==> src/rtl/rv32_mem_access.sv <==
// RV32 memory stage: data-bus load/store with byte-lane steering and load extension,
// branch resolution, and the writeback-stage pipeline register.
module rv32_mem_access (
    input  logic        clk,
    input  logic        reset_n,
    input  logic        stall_in,
    input  logic        flush_in,
    input  logic        mem_read_en_in,
    input  logic        mem_write_en_in,
    input  logic [1:0]  mem_width_in,
    input  logic        mem_zero_extend_in,
    input  logic [1:0]  branch_op_in,
    input  logic [4:0]  rd_in,
    input  logic        rd_writeback_in,
    input  logic [31:0] result_in,
    input  logic [31:0] rs2_value_in,
    input  logic [31:0] branch_pc_in,
    output logic [31:0] data_address_out,
    output logic        data_read_out,
    output logic        data_write_out,
    output logic [3:0]  data_write_mask_out,
    output logic [31:0] data_write_value_out,
    input  logic [31:0] data_read_value_in,
    input  logic        data_ready_in,
    output logic        busy_out,
    output logic        misaligned_out,
    output logic        branch_taken_out,
    output logic [31:0] branch_pc_out,
    output logic [4:0]  rd_out,
    output logic        rd_writeback_out,
    output logic [31:0] rd_value_out
);

    typedef enum logic { ISSUE, DONE } state_t;

    localparam logic [1:0] WIDTH_BYTE = 2'd0;
    localparam logic [1:0] WIDTH_HALF = 2'd1;

    localparam logic [1:0] BR_NEVER    = 2'd0;
    localparam logic [1:0] BR_ZERO     = 2'd1;
    localparam logic [1:0] BR_NON_ZERO = 2'd2;

    state_t      state, state_next;
    logic [1:0]  addr_low;
    logic        misaligned;
    logic        mem_access;
    logic        update;
    logic [31:0] captured_data;
    logic [31:0] load_raw;
    logic [31:0] load_shifted;
    logic [31:0] load_value;

    assign addr_low         = result_in[1:0];
    assign data_address_out = {result_in[31:2], 2'b00};
    assign branch_pc_out    = branch_pc_in;

    // Width 3 is reserved and behaves like a word access.
    assign misaligned = (mem_width_in == WIDTH_HALF) ? addr_low[0] :
                        (mem_width_in == WIDTH_BYTE) ? 1'b0 : (addr_low != 2'b00);
    assign mem_access = (mem_read_en_in | mem_write_en_in) & ~flush_in;

    always_ff @(posedge clk) begin
        if (!reset_n) state <= ISSUE;
        else          state <= state_next;
    end

    // NOTE: every signal driven here gets a default first so no latch can be inferred.
    always_comb begin
        state_next           = state;
        data_read_out        = 1'b0;
        data_write_out       = 1'b0;
        data_write_mask_out  = 4'b0000;
        data_write_value_out = rs2_value_in;
        branch_taken_out     = 1'b0;

        if (state == ISSUE && !flush_in && !misaligned) begin
            data_read_out  = mem_read_en_in;
            data_write_out = mem_write_en_in;
        end

        case (mem_width_in)
            WIDTH_BYTE: data_write_value_out = {4{rs2_value_in[7:0]}};
            WIDTH_HALF: data_write_value_out = {2{rs2_value_in[15:0]}};
            default:    data_write_value_out = rs2_value_in;
        endcase

        if (data_write_out) begin
            case (mem_width_in)
                WIDTH_BYTE: data_write_mask_out = 4'b0001 << addr_low;
                WIDTH_HALF: data_write_mask_out = addr_low[1] ? 4'b1100 : 4'b0011;
                default:    data_write_mask_out = 4'b1111;
            endcase
        end

        case (state)
            ISSUE: if ((data_read_out | data_write_out) && data_ready_in && stall_in)
                       state_next = DONE;
            DONE:  if (!stall_in) state_next = ISSUE;
            default: state_next = ISSUE;
        endcase

        case (branch_op_in)
            BR_NEVER:    branch_taken_out = 1'b0;
            BR_ZERO:     branch_taken_out = (result_in == 32'd0);
            BR_NON_ZERO: branch_taken_out = (result_in != 32'd0);
            default:     branch_taken_out = 1'b1;
        endcase
        if (flush_in) branch_taken_out = 1'b0;
    end

    assign busy_out = (data_read_out | data_write_out) & ~data_ready_in;
    assign update   = ~stall_in & ~busy_out;

    // Lane extraction uses the captured word once the bus has already answered.
    always_comb begin
        load_raw     = (state == DONE) ? captured_data : data_read_value_in;
        load_shifted = load_raw >> {addr_low, 3'b000};
        case (mem_width_in)
            WIDTH_BYTE: load_value = {{24{~mem_zero_extend_in & load_shifted[7]}}, load_shifted[7:0]};
            WIDTH_HALF: load_value = {{16{~mem_zero_extend_in & load_shifted[15]}}, load_shifted[15:0]};
            default:    load_value = load_raw;
        endcase
    end

    // NOTE: captured_data is a plain data holding register and is deliberately not reset;
    // it is only read in DONE, which is always entered after a capture.
    always_ff @(posedge clk) begin
        if (state == ISSUE && data_read_out && data_ready_in)
            captured_data <= data_read_value_in;
    end

    always_ff @(posedge clk) begin
        if (!reset_n) begin
            rd_out           <= 5'd0;
            rd_writeback_out <= 1'b0;
            rd_value_out     <= 32'd0;
            misaligned_out   <= 1'b0;
        end else begin
            misaligned_out <= update & mem_access & misaligned;
            if (update) begin
                rd_out           <= rd_in;
                rd_value_out     <= mem_read_en_in ? load_value : result_in;
                rd_writeback_out <= rd_writeback_in & ~flush_in & ~(mem_access & misaligned);
            end
        end
    end

endmodule
==> config.mk <==
export PLATFORM = asap7
export DESIGN_NAME = rv32_mem_access
export DESIGN_NICKNAME = d
export VERILOG_FILES = /design/src/rtl/rv32_mem_access.sv
export SDC_FILE = /design/constraint.sdc
export NUM_CORES = 1
export LEC_CHECK = 0
export BUFFER_PORTS_ARGS = -buffer_cell BUFx2_ASAP7_75t_R
export CORE_MARGIN = 0.75
export CORE_UTILIZATION = 44
export CORNER = TC
export CTS_BUF_LIST = BUFx16f_ASAP7_75t_R
export CTS_CLUSTER_SIZE = 24
export DETAILED_ROUTE_END_ITERATION = 8
export PLACE_DENSITY_LB_ADDON = 0.08
export SYNTH_ARGS = -nofsm -noshare
export SYNTH_HDL_FRONTEND = slang
export SYNTH_SLANG_ARGS = --single-unit
==> constraint.sdc <==
# times in ps, capacitances in fF
create_clock -name clk -period 285 [get_ports clk]
set_clock_uncertainty 10 [all_clocks]
set_input_delay 14.25 -clock clk [delete_from_list [all_inputs] [get_ports clk]]
set_output_delay 14.25 -clock clk [all_outputs]
set_load 10 [all_outputs]
==> results_dict.tcl, run 1 <==
set metrics [dict create \
    clk_transition_reported_paths_ps 11 \
    finalHoldViolCount 0 \
    fp.dieH_microns 14.7 \
    core.rowCount 48 \
    grt_max_degree 46 \
    via_per_inst 7.21 \
    stdcell_area_sq_um 99.2 \
    clock_latency_ps 49 \
    vias 7242 \
    violations "negative setup slack" \
    die_area_sq_um 216 \
    dr.pass1.iters 4 \
    drtIter0Drc 211 \
    grt_setup_unrepaired "true" \
    gr-total-overflow 0 \
    tightestPinTransition_ps 128 \
    setup_tns_ps -289 \
    slew_headroom 0.601 \
    timing.reg2reg.setup_slack_ps -13 \
    max_freq_mhz 3360 \
    drv_slew 0 \
    worstSetupPathType "reg2reg" \
    synth_top_cell_area_share 0.274 \
    finalPower_w 0.00124 \
    cp_max_fo 38 \
    root_buffer "BUFx16f" \
    ctsHtreeMaxLevel 3 \
    cts_tree "built" \
    startpoint_type "flop" \
    power_density_mw_per_mm2 12500 \
    yosys.cell_types.count 27 \
    grt_pass1_vias 6614 \
    yosysMostFrequentCell "BUFx2" \
    placed_area_sq_um 89.7 \
    clkSinkCount 72 \
    gp_congestion 0.603 \
    syn_to_final_growth_pct 29.3 \
    synth_seq_cells 72 \
    async_flop_share 0 \
    fin_ws_ps -13.0 \
    hold_start "stall_in" \
    layout-drive-gt1-share 0.566 \
    status "finished, violations left" \
    initial_core_util 0.449 \
    dp_slack_ps -19.3 \
    drv_cap 0 \
    io_buffers 222 \
    fin_crit_sh 1.05 \
    cts_buffers 9 \
    grt_pass1_wl_microns 3260 \
    p_leak_nw 87.7 \
    synth.largest_area_cell "DFFHQNx1" \
    syn_area_sq_um 76.7 \
    post-route-util 0.581 \
    syn_avg_cell_area_sq_um 0.111 \
    period_needed_ps 298 \
    clock_path_buffers 2 \
    wl_per_cell_microns 2.18 \
    synthFlopType "DFFHQNx1" \
    syn_inst 690 \
    yosysSeqAreaShare 0.274 \
    hold_path.class "in2reg" \
    synth_commonest_cells "BUFx2 (112), AO21x1 (101), DFFHQNx1 (72)" \
    synthTopCellsByArea "DFFHQNx1 (27%), AO21x1 (12%), BUFx2 (11%)" \
    ir_drop_v 0.00492 \
    crit_required_ps 318 \
    fillers 1002 \
    cp.arrival_ps 331 \
    dp_hpwl_microns 1680 \
    nets 1049 \
    hold_path_depth 2 \
    routed_wl_microns 2190 \
    rr_startpoint "state" \
    synth-warning-count 1 \
    pin_count 289 \
    drc 0 \
    fp.dieW_microns 14.7 \
    min_to "state" \
    cp-end-kind "flop" \
    core_region_area_sq_um 171 \
    setup-violations-final 30 \
    r2r_cells 7 \
    detail-route-antenna-nets 0 \
    antenna_cells 0 \
    r2r_end "rd_value_out[3]" \
    track_usage 0.119 \
]
-- worst max-delay path: stages (launching register included) --
cell and delay (ps):
DFFHQNx2 57, BUFx6f 25, BUFx10 33, NOR2x1 20, AO21x1 33, OA211x2 37
OR3x1 32, AO32x1 31
-- final cells by class --
| cell class | count | area [sq um] | area share |
|---|---|---|---|
| inverter | 53 | 2.32 | 0.0234 |
| sequential | 72 | 21.0 | 0.212 |
| tie | 2 | 0.0875 | 0.000882 |
| clock inverter | 5 | 0.306 | 0.00309 |
| multi-input combinational | 439 | 43.9 | 0.443 |
| clock buffer | 11 | 3.53 | 0.0356 |
| tap | 96 | 2.80 | 0.0282 |
| timing repair buffer | 326 | 25.2 | 0.254 |
-- state kept, by name, indices dropped and copies added, names as in the netlist --
| name | count |
|---|---|
| captured_data | 32 |
| rd_value_out | 32 |
| rd_out | 5 |
| misaligned_out | 1 |
| rd_writeback_out | 1 |
| state | 1 |
-- cell families (layout without fill, tap and decap cells) --
logic type,Yosys count,count (layout),synth area share
other,1,2,0.000570
AOI/OAI and AO/OA,235,236,0.331
DFF,72,72,0.274
buffers and inverters,179,395,0.158
and+or+nand+nor,203,203,0.237
-- cell usage in the layout (no fill, tap or decap) --
cell / instances
AO222x2: 1
NOR2x2: 2
AO32x1: 14
NAND2x1: 1
INVx3: 2
AOI21x1: 3
AND2x4: 1
OA21x2: 32
AND3x1: 3
AO221x1: 30
OR4x1: 7
OR2x2: 17
TIELOx1: 2
BUFx6f: 13
AO21x1: 101
INVx2: 2
OA31x2: 3
AND4x1: 8
AND2x2: 66
BUFx3: 27
AO211x2: 1
NOR2x1: 66
BUFx10: 1
BUFx2: 285
OR3x1: 28
AOI221x1: 2
OR5x1: 4
OA211x2: 49
DFFHQNx2: 1
DFFHQNx1: 71
BUFx16f: 11
INVx1: 54
-- routing by layer --
metal  GRT usage  wire length [microns]  up-vias
M3         0.231                   1030      533
M4        0.0368                    222      211
M5        0.0439                    122        4
M6      0.000605                      0        0
M1             -                      -     2775
M2         0.270                    813     3719
M7             0                      0        -
-- how the worst max path moves through the flow --
stage	start	endpoint	slack, ps
detailed placement	state	rd_value_out[4]	-19
global route	state	rd_value_out[26]	-19
finish	state	rd_value_out[3]	-13
floorplan	state	rd_value_out[22]	-4
global placement	state	rd_value_out[4]	-16
CTS	state	rd_value_out[26]	-9
-- repair_timing --
action / CTS / global route
setup buffers: 1 / 0
hold buffers: 67 / 0
resized for setup: 10 / 3
pin swaps: 0 / 0
endpoints found under the hold margin: 34 / 0
gates cloned: 0 / 1
setup endpoints to repair: 61 / 36
-- per-stage QoR --
| step | hold WS (ps) | std cells |
|---|---|---|
| final | 2.20 | 1004 |
| after detailed placement | 18.7 | 919 |
| after global placement | 18.7 | 919 |
| after CTS | 1.20 | 1003 |
| after global routing | 2.02 | 1004 |
| after floorplan | 12.4 | 691 |
-- where the power goes --
group	switching [W]	internal, W	leakage, nW
Clock	0.000136	0.000268	5.91
Sequential	0.0000327	0.000375	16.4
Combinational	0.000248	0.000182	65.3
Total	0.000417	0.000825	87.7
Power figures use the tool's default switching activity.
==> inputs of run 2 (changes only) <==
Settings changed: SKIP_LAST_GASP set to 1.
==> run 2 against run 1 <==
Net effect:
- the flow still finishes with violations (negative setup slack)
- sequential power hardly changed
- utilization hardly changed
- non-clock buffer count stayed put
- via count hardly changed
- largest cell class unchanged
- clock power hardly changed
==> results_dict.tcl, run 2 (same netlist as run 1, synthesis figures left out) <==
set metrics [dict create \
    cpPeakStageDelay_ps 60 \
    max_freq_mhz 3350 \
    gp_congestion 0.603 \
    grt_max_degree 46 \
    stdcell_area_sq_um 99.2 \
    final_common_cell "BUFx2" \
    status "finished, violations left" \
    vias 7243 \
    dp_cells 919 \
    core_region_area_sq_um 171 \
    grt_pass1_wl_microns 3260 \
    cts_tree "built" \
    ir_drop_v 0.00492 \
    clk_transition_reported_paths_ps 11 \
    drv_cap 0 \
    fillers 1002 \
    clkSinkCount 72 \
    period_needed_ps 299 \
    cp.arrival_ps 329 \
    fp.dieW_microns 14.7 \
    post-route-util 0.581 \
    finalHoldViolCount 0 \
    initial_core_util 0.449 \
    layout-drive-gt1-share 0.566 \
    gr-total-overflow 0 \
    detail-route-antenna-nets 0 \
    root_buffer "BUFx16f" \
    dr.pass1.iters 4 \
    placed_area_sq_um 89.7 \
    setup-violations-final 31 \
    grt_pass1_vias 6616 \
    seq_area_sq_um 21.0 \
    nets 1049 \
    drv_slew 0 \
    via_per_inst 7.21 \
    dp_hpwl_microns 1680 \
    antenna_cells 0 \
    final_cell_mix "BUFx2 (285), AO21x1 (101), DFFHQNx1 (71)" \
    fp.dieH_microns 14.7 \
    track_usage 0.119 \
    ctsHtreeMaxLevel 3 \
    cp_cell_sequence "BUFx6f, AND2x2, OA211x2, OR4x1, AO21x1, BUFx6f, OA211x2" \
    drtIter0Drc 233 \
    pin_count 289 \
    routed_wl_microns 2190 \
    violations "negative setup slack" \
    finalPower_w 0.00124 \
    worstSetupPathType "reg2reg" \
    p_leak_nw 87.6 \
    die_area_sq_um 216 \
    power_density_mw_per_mm2 12500 \
    setup_tns_ps -311 \
    tightestPinTransition_ps 126 \
    fin_crit_sh 1.05 \
    core.rowCount 48 \
    stdcell_count 1004 \
    slew_headroom 0.606 \
    wl_per_cell_microns 2.18 \
    hold_path.class "in2reg" \
    clock_path_buffers 2 \
    top_regs "captured_data x32, rd_value_out x32, rd_out x5" \
    startpoint_type "flop" \
    crit_slowest_cell "DFFHQNx2" \
    fin_ws_ps -13.8 \
    drc 0 \
    multi_input_area_sq_um 43.9 \
    cp-end-kind "flop" \
    grt_setup_unrepaired "true" \
    cp_max_fo 23 \
    io_buffers 222 \
    clock_latency_ps 49 \
    syn_to_final_growth_pct 29.3 \
    cts_buffers 9 \
    crit_required_ps 315 \
]
run 2: changes by cell type in the layout (fill, tap and decap cells not counted):
cell	change
BUFx4f	+1
BUFx6f	-1
run 2: worst max-delay path: cells and delay by family (launching register included):
kind,cells,cell delay [ps]
compound gates,3,94
simple gates,2,68
flops,1,60
buf+inv,2,51
run 2: area by class of cell:
type	count	area share
clock buffers	11	0.0356
repair buffers	326	0.254
clock inverters	5	0.00309
flip-flops and latches	72	0.212
tie cells	2	0.000882
multi-input cells	439	0.443
well taps	96	0.0282
inverters	53	0.0234
run 2: per-layer routing:
metal  global-route usage  routed length [microns]  vias to the layer above
M3                  0.231                     1030                      557
M4                 0.0368                      224                      209
M5                 0.0439                      122                        4
M6               0.000605                        0                        0
M1                      -                        -                     2775
M2                  0.271                      808                     3698
M7                      0                        0                        -
run 2: where the power goes:
part / switching (W) / total [W] / internal [W]
logic: 0.000248 / 0.000430 / 0.000182
clock network: 0.000136 / 0.000404 / 0.000268
registers: 0.0000327 / 0.000407 / 0.000375
total: 0.000417 / 0.00124 / 0.000825
run 2: final timing paths:
check	cells after the start	slack (ps)	endpoint	startpoint
setup reg to reg	7	-14	rd_value_out[26]	state
hold reg to reg	2	57	rd_value_out[15]	rd_value_out[15]
setup / recovery	7	-14	rd_value_out[26]	state
hold / removal	2	2	state	stall_in
run 2: per-stage QoR:
| step | setup slack, ps | hold WS, ps |
|---|---|---|
| finish | -13.8 | 2.01 |
| detailed placement | -19.3 | 18.7 |
| global route | -23.6 | 2.02 |
| CTS | -8.79 | 1.20 |
| floorplan | -3.59 | 12.4 |
| global placement | -15.8 | 18.7 |
run 2: what timing repair did:
action | in CTS | in global routing
gates cloned | 0 | 1
endpoints found under the hold margin | 34 | 0
endpoints found under the setup margin | 61 | 36
setup buffers | 1 | 0
hold buffers | 67 | 0
gates resized for setup | 7 | 5
==> inputs of run 3 (changes only) <==
Settings changed: ABC_AREA set to 1, CORE_UTILIZATION 44 to 45.
==> run 3 against run 2 <==
Net effect:
- the run ends with negative hold slack, negative setup slack unresolved
- cell count up 10%
- worst hold slack got worse by 2.9 ps
- via count up 1.4%
- design area up 9.5%
- non-clock buffer count up 50
- critical path type unchanged
- largest cell class unchanged
==> results_dict.tcl, run 3 <==
set metrics [dict create \
    grt_max_degree 37 \
    fin_crit_sh 1.00 \
    initial_core_util 0.462 \
    r2r_cells 8 \
    ctsHtreeMaxLevel 3 \
    io_buffers 222 \
    tightestPinTransition_ps 89.4 \
    top_regs "captured_data x32, rd_value_out x32, rd_out x5" \
    violations "negative hold slack, negative setup slack" \
    p_leak_nw 94.7 \
    synth_seq_cells 72 \
    startpoint_type "flop" \
    syn_area_sq_um 82.6 \
    syn_to_final_growth_pct 31.6 \
    fp.dieW_microns 15.0 \
    synth_top_cell_area_share 0.254 \
    clock_latency_ps 51 \
    syn_avg_cell_area_sq_um 0.113 \
    drc 0 \
    status "finished, violations left" \
    async_flop_share 0 \
    clk_transition_reported_paths_ps 11 \
    worstSetupPathType "reg2reg" \
    wl_m2_microns 820 \
    final_cell_mix "BUFx2 (320), OAI21x1 (103), DFFHQNx1 (71)" \
    synth_commonest_cells "OAI21x1 (103), BUFx2 (101), DFFHQNx1 (72)" \
    crit_start "state" \
    yosysSeqAreaShare 0.254 \
    wl_m3_microns 1070 \
    hold_slack_ps -0.888 \
    synth-warning-count 1 \
    routed_wl_microns 2210 \
    fp.dieH_microns 15.0 \
    clock_path_buffers 2 \
    antenna_cells 0 \
    die_area_sq_um 226 \
    setup_tns_ps -0.735 \
    cp.arrival_ps 317 \
    drv_slew 0 \
    seq_area_sq_um 21.0 \
    cp-end-kind "flop" \
    dp_hpwl_microns 1770 \
    yosysMostFrequentCell "OAI21x1" \
    fin_ws_ps -0.453 \
    hold_path_depth 4 \
    nets 1147 \
    max_freq_mhz 3500 \
    rr_startpoint "state" \
    grt_pass1_wl_microns 3420 \
    synthTopCellsByArea "DFFHQNx1 (25%), OAI21x1 (15%), AOI21x1 (9.6%)" \
    min_to "rd_value_out[23]" \
    drtIter0Drc 179 \
    r2r_end "rd_value_out[21]" \
    detail-route-antenna-nets 0 \
    synthFlopType "DFFHQNx1" \
    gp_congestion 0.615 \
    root_buffer "BUFx16f" \
    cts_buffers 9 \
    slew_headroom 0.721 \
    wl_per_cell_microns 2.00 \
    via_per_inst 6.65 \
    crit_required_ps 316 \
    gr-total-overflow 0 \
    syn_inst 733 \
    track_usage 0.118 \
    multi_input_area_sq_um 48.6 \
    hold_start "result_in[23]" \
    synth.largest_area_cell "DFFHQNx1" \
    yosys.cell_types.count 29 \
    period_needed_ps 285 \
    cts_tree "built" \
    clkSinkCount 72 \
    fillers 990 \
    setup-violations-final 2 \
    dr.pass1.iters 3 \
    core.rowCount 49 \
    hold_path.class "in2reg" \
    grt_setup_unrepaired "true" \
    cp_max_fo 24 \
    timing.reg2reg.setup_slack_ps -0.5 \
    ir_drop_v 0.00491 \
    finalHoldViolCount 3 \
    drv_cap 0 \
    layout-drive-gt1-share 0.507 \
    vias 7344 \
    power_density_mw_per_mm2 11200 \
    grt_pass1_vias 7019 \
    core_region_area_sq_um 179 \
    pin_count 289 \
    wl_m4_microns 174 \
    final_common_cell "BUFx2" \
]
[run 3: cell types whose count changed after synthesis, moves of 19 or more]
| cell | delta |
|---|---|
| AND2x2 | -31 |
| AO21x1 | -50 |
| AO221x1 | -22 |
| AOI21x1 | +65 |
| NAND2x1 | +66 |
| NOR2x1 | -19 |
| OA211x2 | -48 |
| OA21x2 | +19 |
| OAI21x1 | +103 |
| OR3x1 | -27 |
[run 3: worst max-delay path by stage]
stage               slack, ps          endpoint
floorplan                   2  captured_data[1]
CTS                      0.01  rd_value_out[23]
global placement            6   rd_value_out[2]
detailed placement          2  rd_value_out[11]
global route               -5          busy_out
finish                   -0.5  rd_value_out[21]
[run 3: logic make-up after synthesis]
group	count (synthesis)	share of synthesized area
buffers and inverters	188	0.161
DFF	72	0.254
and+or+nand+nor	187	0.205
AOI/OAI and AO/OA	285	0.380
other	1	0.000530
[run 3: final cells by class]
class / count / area share
clock buffers: 9 / 0.0266
clock inverters: 7 / 0.00362
inverters: 68 / 0.0281
multi-input cells: 472 / 0.447
flip-flops and latches: 72 / 0.193
well taps: 98 / 0.0263
tie cells: 2 / 0.000805
repair buffers: 376 / 0.274
[run 3: worst max-delay path, stage by stage, from the launching register on]
cell      delay [ps]
DFFHQNx2          72
BUFx6f            30
BUFx12f           23
NAND2x1           26
OAI21x1           20
BUFx3             25
AO21x1            27
OAI21x1           17
AOI21x1           10
[run 3: metal layers]
| metal | track usage | up-vias | part of all wire |
|---|---|---|---|
| M1 | - | 2873 | - |
| M4 | 0.0313 | 185 | 0.079 |
| M2 | 0.261 | 3808 | 0.37 |
| M7 | 0 | - | 0 |
| M5 | 0.0463 | 24 | 0.063 |
| M6 | 0.00483 | 0 | 0.0032 |
| M3 | 0.234 | 454 | 0.48 |
[run 3: report_power, final]
| part | internal [W] | total, W | leakage [nW] | switching, W |
|---|---|---|---|---|
| registers | 0.000366 | 0.000394 | 16.4 | 0.0000284 |
| clock network | 0.000221 | 0.000353 | 4.94 | 0.000132 |
| logic | 0.000183 | 0.000464 | 73.4 | 0.000281 |
[run 3: per-stage QoR]
stage | setup slack (ps) | total power (W) | utilization | cell area (sq um) | cells
2_1_floorplan | 1.90 | 0.000777 | - | 82.7 | 734
4_1_cts | 0.0125 | 0.00121 | 0.599 | 107 | 1093
5_1_grt | -4.86 | 0.00124 | 0.608 | 109 | 1104
6_report | -0.453 | 0.00121 | 0.608 | 109 | 1104
3_3_place_gp | 6.06 | 0.000832 | 0.538 | 96.0 | 976
3_5_place_dp | 2.01 | 0.000834 | 0.538 | 96.0 | 976
[run 3: repair_timing]
item,4_1_cts,5_1_grt
hold buffers,99,0
gates resized for setup,6,8
pin swaps,0,2
endpoints found under the hold margin,60,0
cloned,0,2
endpoints found under the setup margin,19,39
setup buffers,2,10
